**src/rtl/nx_stream_distributor.sv**
```systemverilog
// nx_stream_distributor: routes one inbound message stream through a single holding
// register into four per-direction FIFOs; a full target FIFO blocks only the inbound side.
module nx_stream_distributor #(
    parameter int STREAM_WIDTH = 32,
    parameter int FIFO_DEPTH   = 2
) (
    input  logic                    clk_i,
    input  logic                    rst_i,
    input  logic [STREAM_WIDTH-1:0] dist_data_i,
    input  logic [1:0]              dist_dir_i,
    input  logic                    dist_valid_i,
    output logic                    dist_ready_o,
    output logic [STREAM_WIDTH-1:0] north_data_o,
    output logic                    north_valid_o,
    input  logic                    north_ready_i,
    output logic [STREAM_WIDTH-1:0] east_data_o,
    output logic                    east_valid_o,
    input  logic                    east_ready_i,
    output logic [STREAM_WIDTH-1:0] south_data_o,
    output logic                    south_valid_o,
    input  logic                    south_ready_i,
    output logic [STREAM_WIDTH-1:0] west_data_o,
    output logic                    west_valid_o,
    input  logic                    west_ready_i,
    output logic                    idle_o
);

    localparam int NUM_DIRS = 4;
    localparam int PTR_W    = (FIFO_DEPTH > 1) ? $clog2(FIFO_DEPTH) : 1;
    localparam int LEVEL_W  = $clog2(FIFO_DEPTH) + 1;

    function automatic logic [PTR_W-1:0] next_ptr(input logic [PTR_W-1:0] ptr);
        if (ptr == PTR_W'(FIFO_DEPTH - 1)) return '0;
        return ptr + PTR_W'(1);
    endfunction

    function automatic logic [LEVEL_W-1:0] next_level(input logic [LEVEL_W-1:0] lvl,
                                                      input logic inc, input logic dec);
        case ({inc, dec})
            2'b10:   return lvl + LEVEL_W'(1);
            2'b01:   return lvl - LEVEL_W'(1);
            default: return lvl;
        endcase
    endfunction

    logic                    run_p0;
    logic                    hold_vld_p0;
    logic [STREAM_WIDTH-1:0] hold_data_p0;
    logic [1:0]              hold_dir_p0;

    logic [STREAM_WIDTH-1:0] fifo_mem_p1 [NUM_DIRS][FIFO_DEPTH];
    logic [PTR_W-1:0]        rd_ptr_p1   [NUM_DIRS];
    logic [PTR_W-1:0]        wr_ptr_p1   [NUM_DIRS];
    logic [LEVEL_W-1:0]      level_p1    [NUM_DIRS];

    logic [NUM_DIRS-1:0]     out_ready;
    logic [NUM_DIRS-1:0]     out_valid;
    logic [NUM_DIRS-1:0]     pop;
    logic [NUM_DIRS-1:0]     can_push;
    logic [NUM_DIRS-1:0]     push;
    logic [STREAM_WIDTH-1:0] out_data    [NUM_DIRS];
    logic                    fifo_empty_all;
    logic                    drain;
    logic                    load;

    assign out_ready = {west_ready_i, south_ready_i, east_ready_i, north_ready_i};

    // A full FIFO still accepts when its head leaves in the same cycle
    always_comb begin
        out_valid      = '0;
        pop            = '0;
        can_push       = '0;
        push           = '0;
        fifo_empty_all = 1'b1;
        for (int d = 0; d < NUM_DIRS; d++) begin
            out_valid[d] = (level_p1[d] != '0);
            pop[d]       = out_valid[d] & out_ready[d];
            can_push[d]  = (level_p1[d] < LEVEL_W'(FIFO_DEPTH)) |
                           ((level_p1[d] == LEVEL_W'(FIFO_DEPTH)) & pop[d]);
            push[d]      = hold_vld_p0 & (hold_dir_p0 == 2'(d)) & can_push[d];
            out_data[d]  = out_valid[d] ? fifo_mem_p1[d][rd_ptr_p1[d]] : '0;
            if (out_valid[d]) fifo_empty_all = 1'b0;
        end
    end

    assign drain        = |push;
    assign dist_ready_o = run_p0 & (~hold_vld_p0 | drain);
    assign load         = dist_valid_i & dist_ready_o;
    assign idle_o       = ~hold_vld_p0 & fifo_empty_all;

    // Stage p0: holding register control; run_p0 keeps ready low until the first edge after reset
    always_ff @(posedge clk_i or negedge rst_i) begin
        if (!rst_i) begin
            run_p0      <= 1'b0;
            hold_vld_p0 <= 1'b0;
        end else begin
            run_p0 <= 1'b1;
            if (load) begin
                hold_vld_p0 <= 1'b1;
            end else if (drain) begin
                hold_vld_p0 <= 1'b0;
            end
        end
    end

    // Stage p1: per-direction FIFO pointers and levels
    always_ff @(posedge clk_i or negedge rst_i) begin
        if (!rst_i) begin
            for (int d = 0; d < NUM_DIRS; d++) begin
                rd_ptr_p1[d] <= '0;
                wr_ptr_p1[d] <= '0;
                level_p1[d]  <= '0;
            end
        end else begin
            for (int d = 0; d < NUM_DIRS; d++) begin
                if (pop[d])  rd_ptr_p1[d] <= next_ptr(rd_ptr_p1[d]);
                if (push[d]) wr_ptr_p1[d] <= next_ptr(wr_ptr_p1[d]);
                level_p1[d] <= next_level(level_p1[d], push[d], pop[d]);
            end
        end
    end

    always_ff @(posedge clk_i) begin
        if (load) begin
            hold_data_p0 <= dist_data_i;
            hold_dir_p0  <= dist_dir_i;
        end
        for (int d = 0; d < NUM_DIRS; d++) begin
            if (push[d]) fifo_mem_p1[d][wr_ptr_p1[d]] <= hold_data_p0;
        end
    end

    assign north_data_o  = out_data[0];
    assign east_data_o   = out_data[1];
    assign south_data_o  = out_data[2];
    assign west_data_o   = out_data[3];
    assign north_valid_o = out_valid[0];
    assign east_valid_o  = out_valid[1];
    assign south_valid_o = out_valid[2];
    assign west_valid_o  = out_valid[3];

endmodule
```
**config.mk**
```make
export PLATFORM = ihp-sg13g2
export DESIGN_NAME = nx_stream_distributor
export DESIGN_NICKNAME = d
export VERILOG_FILES = /design/src/rtl/nx_stream_distributor.sv
export SDC_FILE = /design/constraint.sdc
export NUM_CORES = 1
export LEC_CHECK = 0
export BUFFER_PORTS_ARGS = -buffer_cell sg13g2_buf_2
export CORE_MARGIN = 22
export CORE_UTILIZATION = 45
export CTS_CLUSTER_DIAMETER = 40
export DETAILED_ROUTE_END_ITERATION = 6
export PLACE_DENSITY = 0.67
export SLEW_MARGIN = 20
export SYNTH_ARGS = -nofsm -noshare
export SYNTH_HDL_FRONTEND = slang
export SYNTH_SLANG_ARGS = --single-unit
```
**constraint.sdc**
```tcl
create_clock -name clk_i -period 3.65 [get_ports clk_i]
set_input_delay 0.5475 -clock clk_i [delete_from_list [all_inputs] [get_ports clk_i]]
set_output_delay 0.5475 -clock clk_i [all_outputs]
set_load 0.01 [all_outputs]
```
==> results of run 1 <==
per-stage QoR:
stage	utilization	instance area [sq um]	power, mW
2_1_floorplan	-	27800	10.1
3_3_place_gp	0.512	29100	11.4
3_5_place_dp	0.512	29100	11.5
4_1_cts	0.599	34000	17.1
5_1_grt	0.599	34000	17.8
6_report	0.599	34000	17.0
critical path, delay by kind of cell (launching register included):
kind	cells	cell delay, ns
AO/OA/AOI/OAI	1	0.14
buffers and inverters	4	0.77
flip-flops	1	0.20
AND/OR/NAND/NOR	1	0.30
placed cells by master (no fill, tap or decap), drive strengths merged:
master / instances
and2: 1
buf: 413
tiehi: 291
nand3: 2
nand4: 1
inv: 53
nand2: 143
a21oi: 133
xnor2: 11
nand3b: 2
or2: 2
nor2b: 3
a22oi: 4
nor3: 1
o21ai: 6
mux2: 290
a21o: 3
xor2: 2
dfrbpq: 308
nor2: 12
nand2b: 131
registers in the layout, summed over array words and instances (netlist names):
signal and flops:
fifo_mem_p1 256, hold_data_p0 32, level_p1 8, rd_ptr_p1 4
wr_ptr_p1 4, hold_dir_p0 2, hold_vld_p0 1, run_p0 1
cells by family after synthesis:
group / Yosys count / synth area share
buffers and inverters: 125 / 0.0518
XOR/XNOR: 13 / 0.00735
other: 1 / 0.000283
AND/OR/NAND/NOR: 298 / 0.0958
flip-flops: 308 / 0.587
multiplexers: 290 / 0.205
AO/OA/AOI/OAI: 146 / 0.0523
per-layer routing:
metal   track usage  share of wire  up-vias
Metal5            0        0.00035        -
Metal4     0.000643         0.0089        6
Metal3        0.141           0.47       72
Metal2        0.198           0.53     4358
Metal1            -              -     5144
power by group through the flow:
stage	sequential (mW)	combinational, mW	clock, mW
2_1_floorplan	7.26	2.88	0
3_3_place_gp	7.56	3.80	0
3_5_place_dp	7.60	3.86	0
4_1_cts	7.58	3.91	5.65
5_1_grt	7.70	4.26	5.81
6_report	7.56	3.84	5.62
path summary, 6_finish.rpt:
kind                                           endpoint  cells past startpoint                      from  slack [ns]
hold / removal                 wr_ptr_p1[3]$_DFFE_PN0P_                      1  wr_ptr_p1[3]$_DFFE_PN0P_        0.31
max in group asynchronous      rd_ptr_p1[2]$_DFFE_PN0P_                      2                     rst_i        2.94
setup / recovery                        west_data_o[18]                      6   level_p1[1]$_DFFE_PN0P_        1.31
min in group asynchronous       level_p1[2]$_DFFE_PN0P_                      1                     rst_i        0.40
hold reg to reg                wr_ptr_p1[3]$_DFFE_PN0P_                      1  wr_ptr_p1[3]$_DFFE_PN0P_        0.31
setup reg to reg           fifo_mem_p1[3][44]$_DFFE_PP_                      7   hold_vld_p0$_DFFE_PN0P_        1.77
layout make-up:
class / count / area, sq um / area share
timing repair buffer: 305 / 2530 / 0.0744
inverter: 16 / 87.1 / 0.00256
multi-input combinational: 747 / 9260 / 0.272
clock inverter: 37 / 269 / 0.00789
tie: 291 / 2110 / 0.0621
sequential: 308 / 15100 / 0.443
clock buffer: 108 / 4680 / 0.138
==> run metrics, run 1 <==
status finished with violations; failing checks max-fanout violations; post-cts sizing count 0; CTS sink cnt approximately 310; hold buffer count at CTS 0; Synth area leader dfrbpq_1; most used cell, CP buf_1; Clk pin slew, worst setup/hold paths 0.02 ns; CP startpoint kind register; Syn Area/Cell 21.8 sq um; synth warn 1; top post-synthesis cells by area dfrbpq_1 (59%), mux2_1 (20%), a21oi_1 (4.7%); RSZ-0062 raised after global routing no; Worst Setup Path Type register to primary output; Fin Setup TNS 0 ns; Metal2 wire length 26.9 mm; Sequential Power Share 0.444; die width 283 um; # setup viols final 0; pre-CTS worst setup slack 1.45 ns; final hold violation count 0; first-pass GRT wire length 77.2 mm; Initial Util 0.452; Die Ht 283 um; fill count ~2,800; clock power share 0.330; Fmax 0.428 GHz; skew final 0.0299 ns; DRT iter0 DRCs between 300 and 400; initial antenna violation count 0; Clock Root Buffer buf_8; prevailing post-synth register cell dfrbpq_1; Core ar. around 57,000 sq um; placed wire-length estimate 38.6 mm; peak supply drop roughly 7.3 mV; Combinational Power Share 0.226; worst-skew pair later-pin latency 0.41 ns; MaxCap Viol Count 0; row cnt 63; Mapped Area ~26,000 sq um; Min Hold Slack just over 0.3 ns; Metal4 wire len about 460 um; Slowest Stage Delay on Critical Path ~0.30 ns; Die ar. 80,000 sq um; CP Cell Sequence nor2_1, buf_1, buf_1, buf_1, a21oi_1, buf_2; Clock Path Buffers 3; global-route usage over all layers 0.0835; Layout Area Growth over Synthesis 32.5%; Arrival @ worst endpoint 1.79 ns; fin. max-slew vios 0; wirelength, routed 51.2 mm; setup slack after layout approximately 1.3 ns; vias in the first global route 10,500; pin count of the biggest net entering global routing 17; hold crit path type register to register; total CTS buffers 83; CTS tree built; most common cell in the netlist dfrbpq_1; CP endpoint kind primary output; Post-Layout Cell Count 1,812; Seq/Total Area, Yosys 0.587; Critical Path RT 3.10 ns; DRC errors left 0; global route total overflow 0; share of cells above drive strength 1 0.175; ant diodes 0; num ports 175; CP max-delay cell nor2_1; pins over their fanout limit 1; Pwr Density 500 nW/um^2; Tap Cells 0; Syn Inst Count 1,181; Final #Nets 1,793; Crit Path Max Fanout 8; worst-margin pin slew 0.353 ns; commonest cells in the netlist dfrbpq_1 (308), mux2_1 (286), nand2_1 (140); vias post-DR about 9,600; DR pass1 iterations 4; relative slew slack 0.859; Sw Ratio 0.236; per-cell routed wire length 28.2 um; FF+latch count, synth 308; P_int 13.0 mW; antenna-violating nets left 0; number of post-CTS setup repair buffers 0; Vias/cell 5.29; routability cong. 0.537; switching power total 4.01 mW; PortBufs between 150 and 200; Synth top area share 0.587; Synth cell types 30; fin crit share 0.641; WL Metal3 23.8 mm; Cells after DPL ~1,700; crit path time final approximately 2.3 ns; H-tree depth 4; LEAKAGE 1710 nW
No activity file was read; power rests on OpenSTA's default activity.
==> inputs of run 2 (changes only) <==
Settings changed: PLACE_DENSITY 0.67 to 0.7.
Clock period 3.65 ns to 2.1 ns, I/O delays scaled along.
==> run 2 against run 1 <==
Effect of this change: final area is 1.2% lower; critical path type unchanged; die area stayed put; combinational power is 78% higher; the run still ends with max-fanout violations unresolved; cell count is 0.83% lower; clock skew is 0.010 ns lower; core utilization is 0.73 points lower; sequential power is 73% higher.
==> run metrics, run 2 (synthesized netlist as in run 1, its figures left out) <==
Core ar. 56,800 sq um; Final #Nets 1,796; worst-margin pin slew 0.482 ns; most frequent cells in the layout dfrbpq_1 (308), tiehi (291), mux2_1 (286); Combinational Power Share 0.238; wirelength, routed 51.4 mm; Sequential Power Share 0.458; CTS tree built; WL Metal3 23.7 mm; worst-skew pair later-pin latency 0.40 ns; global route total overflow 0; Cells after DPL 1,676; Initial Util 0.452; Clock Path Buffers 3; first-pass GRT wire length approximately 77 mm; RSZ-0062 raised after global routing no; hold crit path type input port to register; CTS sink cnt 308; Metal2 wire length around 27 mm; vias post-DR 9,510; max reg flops between 200 and 300; Arrival @ worst endpoint about 1.6 ns; Layout Area Growth over Synthesis 30.9%; # setup viols final 0; Crit Path Max Fanout 8; skew final 0.0195 ns; Fmax 0.512 GHz; share of cells above drive strength 1 0.179; Clock Root Buffer buf_8; Metal4 wire len between 500 and 600 um; Post-Layout Cell Count 1,797; row cnt 63; fill count 2,834; MaxCap Viol Count 0; Sw Ratio 0.237; vias in the first global route 10,300; DRT iter0 DRCs 336; DR pass1 iterations 4; total chip power 28.7 mW; per-cell routed wire length roughly 29 um; DR top layer Metal4; Fin Setup TNS 0 ns; Pwr Density roughly 850 nW/um^2; commonest non-fill, non-tap cell in the layout dfrbpq_1; num ports 175; Critical Path RT ~1.8 ns; die width 283 um; initial antenna violation count 0; peak supply drop 16.2 mV; Die ar. roughly 80,000 sq um; PortBufs 174; Tap Cells 0; fin crit share 0.930; placed wire-length estimate 38.9 mm; design area 33,600 sq um; routability cong. roughly 0.54; relative slew slack 0.808; status finished with violations; pins over their fanout limit 1; Vias/cell 5.29; clock power share 0.304; switching power total 6.81 mW; total CTS buffers slightly below 80; post-cts sizing count 0; LEAKAGE roughly 1700 nW; Die Ht 283 um; global-route usage over all layers 0.0837; crit path time final 1.95 ns; P_int 21.9 mW; area occupied by multi-input gates 9260 sq um; FF/Latch Area 15,100 sq um; antenna-violating nets left 0; CP endpoint kind primary output; DRC errors left 0; Clk pin slew, worst setup/hold paths 0.02 ns; final hold violation count 0; number of post-CTS setup repair buffers 0; placed cell area 29,300 sq um; pin count of the biggest net entering global routing 17; CP startpoint kind register; fin. max-slew vios 0; failing checks max-fanout violations; ant diodes 0; H-tree depth 4; hold buffer count at CTS 0; Worst Setup Path Type register to primary output; Core Util, Final 0.592
## run 2: changes by cell type in the layout (fill, tap and decap cells not counted)
| cell | delta |
|---|---|
| buf_2 | +11 |
| inv_4 | -3 |
| buf_8 | +10 |
| buf_4 | +6 |
| inv_1 | -7 |
| buf_16 | -14 |
| buf_1 | -13 |
| inv_2 | -5 |
## run 2: final cells by class
cell class,count,area share
sequential,308,0.449
multi-input combinational,747,0.276
clock buffer,99,0.124
timing repair buffer,314,0.0816
tie,291,0.0628
clock inverter,22,0.00480
inverter,16,0.00259
## run 2: path summary, 6_finish.rpt
check | start | to | slack, ns | cells after the start
min in group asynchronous | rst_i | wr_ptr_p1[1]$_DFFE_PN0P_ | 0.16 | 1
setup reg to reg | hold_vld_p0$_DFFE_PN0P_ | hold_dir_p0[1]$_DFFE_PP_ | 0.51 | 7
max in group asynchronous | rst_i | rd_ptr_p1[2]$_DFFE_PN0P_ | 1.66 | 2
hold / removal | dist_data_i[8] | hold_data_p0[8]$_DFFE_PP_ | 0.11 | 2
setup / recovery | level_p1[7]$_DFFE_PN0P_ | north_data_o[10] | 0.15 | 5
hold reg to reg | wr_ptr_p1[3]$_DFFE_PN0P_ | wr_ptr_p1[3]$_DFFE_PN0P_ | 0.30 | 1
## run 2: metal layers
| layer | vias to the layer above | track usage |
|---|---|---|
| Metal5 | - | 0 |
| Metal4 | 0 | 0.000107 |
| Metal3 | 85 | 0.140 |
| Metal2 | 4303 | 0.200 |
| Metal1 | 5122 | - |
## run 2: power by group through the flow
stage	logic (mW)	clock network [mW]	registers (mW)
4_1_cts	6.92	8.78	13.2
3_3_place_gp	6.73	0	13.1
2_1_floorplan	5.01	0	12.6
6_report	6.82	8.73	13.1
5_1_grt	7.52	9.04	13.4
3_5_place_dp	6.84	0	13.2
## run 2: critical path, cell delays in order (launching register included)
cell	delay, ns
dfrbpq_1	0.21
nor2_1	0.39
buf_2	0.25
buf_1	0.18
a21oi_1	0.10
buf_2	0.12
## run 2: metrics by stage
stage | setup slack (ns) | hold slack [ns]
final | 0.147 | 0.109
after global routing | 0.0202 | 0.0345
after CTS | 0.106 | 0.0689
after detailed placement | 0.431 | 0.300
after global placement | 0.477 | 0.293
after floorplan | 0.868 | 0.281
==> inputs of run 3 (changes only) <==
Settings changed: CORE_UTILIZATION 45 to 30, PLACE_DENSITY 0.7 to 0.5.
==> run 3 against run 2 <==
Effect of this change: the run still ends with max-fanout violations unresolved; critical path depth is 1 higher; clock skew is 0.0082 ns lower; register-to-register slack worse by 0.09 ns; worst setup slack better by 0.12 ns; clock power is 20% higher; flip-flop and latch count stayed put; cell count is 1.6% higher; final area is 2.8% higher; fmax is 6.8% higher; wire length is 11% higher; sequential power hardly changed.
==> run metrics, run 3 (synthesized netlist as in run 1, its figures left out) <==
relative slew slack 0.837; final hold violation count 0; Final #Nets 1,811; Hold Crit Start dist_data_i[5]; failing checks max-fanout violations; commonest non-fill, non-tap cell in the layout dfrbpq_1; MaxCap Viol Count 0; CTS sink cnt 308; Metal2 wire length approximately 30 mm; Die Ht 337 um; # setup viols final 0; first-pass GRT wire length 82.8 mm; PortBufs 174; worst-skew pair later-pin latency between 0.3 and 0.4 ns; Arrival @ worst endpoint 1.51 ns; design area 34,600 sq um; WL Metal3 roughly 27 mm; peak supply drop approximately 17 mV; CP endpoint kind primary output; DRC errors left 0; global-route usage over all layers 0.0665; pin count of the biggest net entering global routing 17; most frequent cells in the layout dfrbpq_1 (308), tiehi (291), mux2_1 (286); wirelength, routed 56.9 mm; Pwr Density 883 nW/um^2; CTS tree built; CP startpoint kind register; die width between 300 and 400 um; Crit Path Max Fanout 8; antenna-violating nets left 0; skew final between 0.01 and 0.015 ns; fin. max-slew vios 0; grt Metal3 use 0.115; number of post-CTS setup repair buffers 0; H-tree depth 4; CP Cell Sequence buf_1, buf_2, buf_1, nand2_1, a21oi_1, buf_2; initial antenna violation count 0; Fmax about 0.55 GHz; Fin Setup TNS 0 ns; routability cong. 0.518; pins over their fanout limit 1; GRT Metal2 Usage 0.154; Top delay family on crit path buffers and inverters; Clock Path Buffers 3; LEAKAGE 3420 nW; Critical Path RT 1.78 ns; Layout Area Growth over Synthesis 34.5%; Die ar. between 100,000 and 150,000 sq um; Metal4 wire len ~370 um; Hold Crit Depth 2; vias post-DR 9,557; Worst Path Buf+Inv 4; fin crit share 0.871; Reg2Reg Depth 6; GR Util Metal4 0; crit path time final 1.83 ns; CP max-delay cell dfrbpq_1; Clk pin slew, worst setup/hold paths 0.02 ns; share of cells above drive strength 1 0.191; Slowest Stage Delay on Critical Path 0.29 ns; CP startpoint rd_ptr_p1[1]$_DFFE_PN0P_; hold crit path type input port to register; per-cell routed wire length approximately 31 um; total CTS buffers 95; ant diodes 0; Clock Root Buffer buf_16; RSZ-0062 raised after global routing no; vias in the first global route 10,600; Tap Cells 0; num ports 175; Core ar. 85,100 sq um; hold buffer count at CTS 0; DRT iter0 DRCs 307; GR peak layer Metal2; placed cell area 29,200 sq um; fill count 5,135; RR Startpoint hold_vld_p0$_DFFE_PN0P_; Initial Util 0.302; Vias/cell 5.23; status finished with violations; placed wire-length estimate approximately 43 mm; row cnt 77; instance count on the critical path 6; max reg flops 256; Min Hold Slack 0.184 ns; worst-margin pin slew approximately 0.41 ns; DR pass1 iterations 4; Worst Setup Path Type register to primary output; global route total overflow 0
run 3: cell types whose count changed in the layout (fill, tap and decap cells not counted):
| cell | previous run | this run |
|---|---|---|
| inv_1 | 25 | 31 |
| buf_1 | 117 | 115 |
| buf_16 | 84 | 105 |
| buf_4 | 6 | 3 |
| buf_2 | 186 | 191 |
| buf_8 | 20 | 17 |
| inv_4 | 5 | 3 |
| nor2_2 | 4 | 5 |
| inv_2 | 8 | 15 |
| nor2_1 | 8 | 7 |
run 3: through the flow:
| step | utilization | power, mW | cells | setup WS [ns] |
|---|---|---|---|---|
| CTS | 0.406 | 30.9 | 1826 | 0.0308 |
| finish | 0.406 | 30.5 | 1826 | 0.271 |
| global placement | 0.343 | 20.1 | 1673 | 0.299 |
| detailed placement | 0.343 | 20.2 | 1673 | 0.300 |
| floorplan | - | 17.6 | 1471 | 0.868 |
| global route | 0.406 | 32.0 | 1826 | 0.101 |
run 3: final timing paths:
path	endpoint	slack, ns
max	south_data_o[19]	0.27
min	hold_data_p0[5]$_DFFE_PP_	0.18
max reg2reg	hold_data_p0[11]$_DFFE_PP_	0.42
min reg2reg	wr_ptr_p1[3]$_DFFE_PN0P_	0.30
max in group asynchronous	rd_ptr_p1[1]$_DFFE_PN0P_	1.37
min in group asynchronous	level_p1[7]$_DFFE_PN0P_	0.26
run 3: area by class of cell:
class | count | area (sq um) | area share
clock buffer | 120 | 5120 | 0.148
clock inverter | 33 | 223 | 0.00646
inverter | 16 | 87.1 | 0.00252
multi-input combinational | 747 | 9270 | 0.268
sequential | 308 | 15100 | 0.437
tie | 291 | 2110 | 0.0611
timing repair buffer | 311 | 2660 | 0.0769
run 3: power breakdown:
group / switching (mW) / total [mW] / internal, mW
Combinational: 3.41 / 6.93 / 3.52
Sequential: 1.08 / 13.0 / 12.0
Clock: 2.72 / 10.5 / 7.82
run 3: what timing repair did:
item | CTS | global route
setup endpoints to repair | 0 | 3
gates resized for setup | 0 | 1
endpoints found under the hold margin | 0 | 0
run 3: routing by layer:
metal   vias up  share of wire
Metal1     5181              -
Metal2     4334           0.52
Metal3       42           0.47
Metal4        0         0.0065
Metal5        -              0
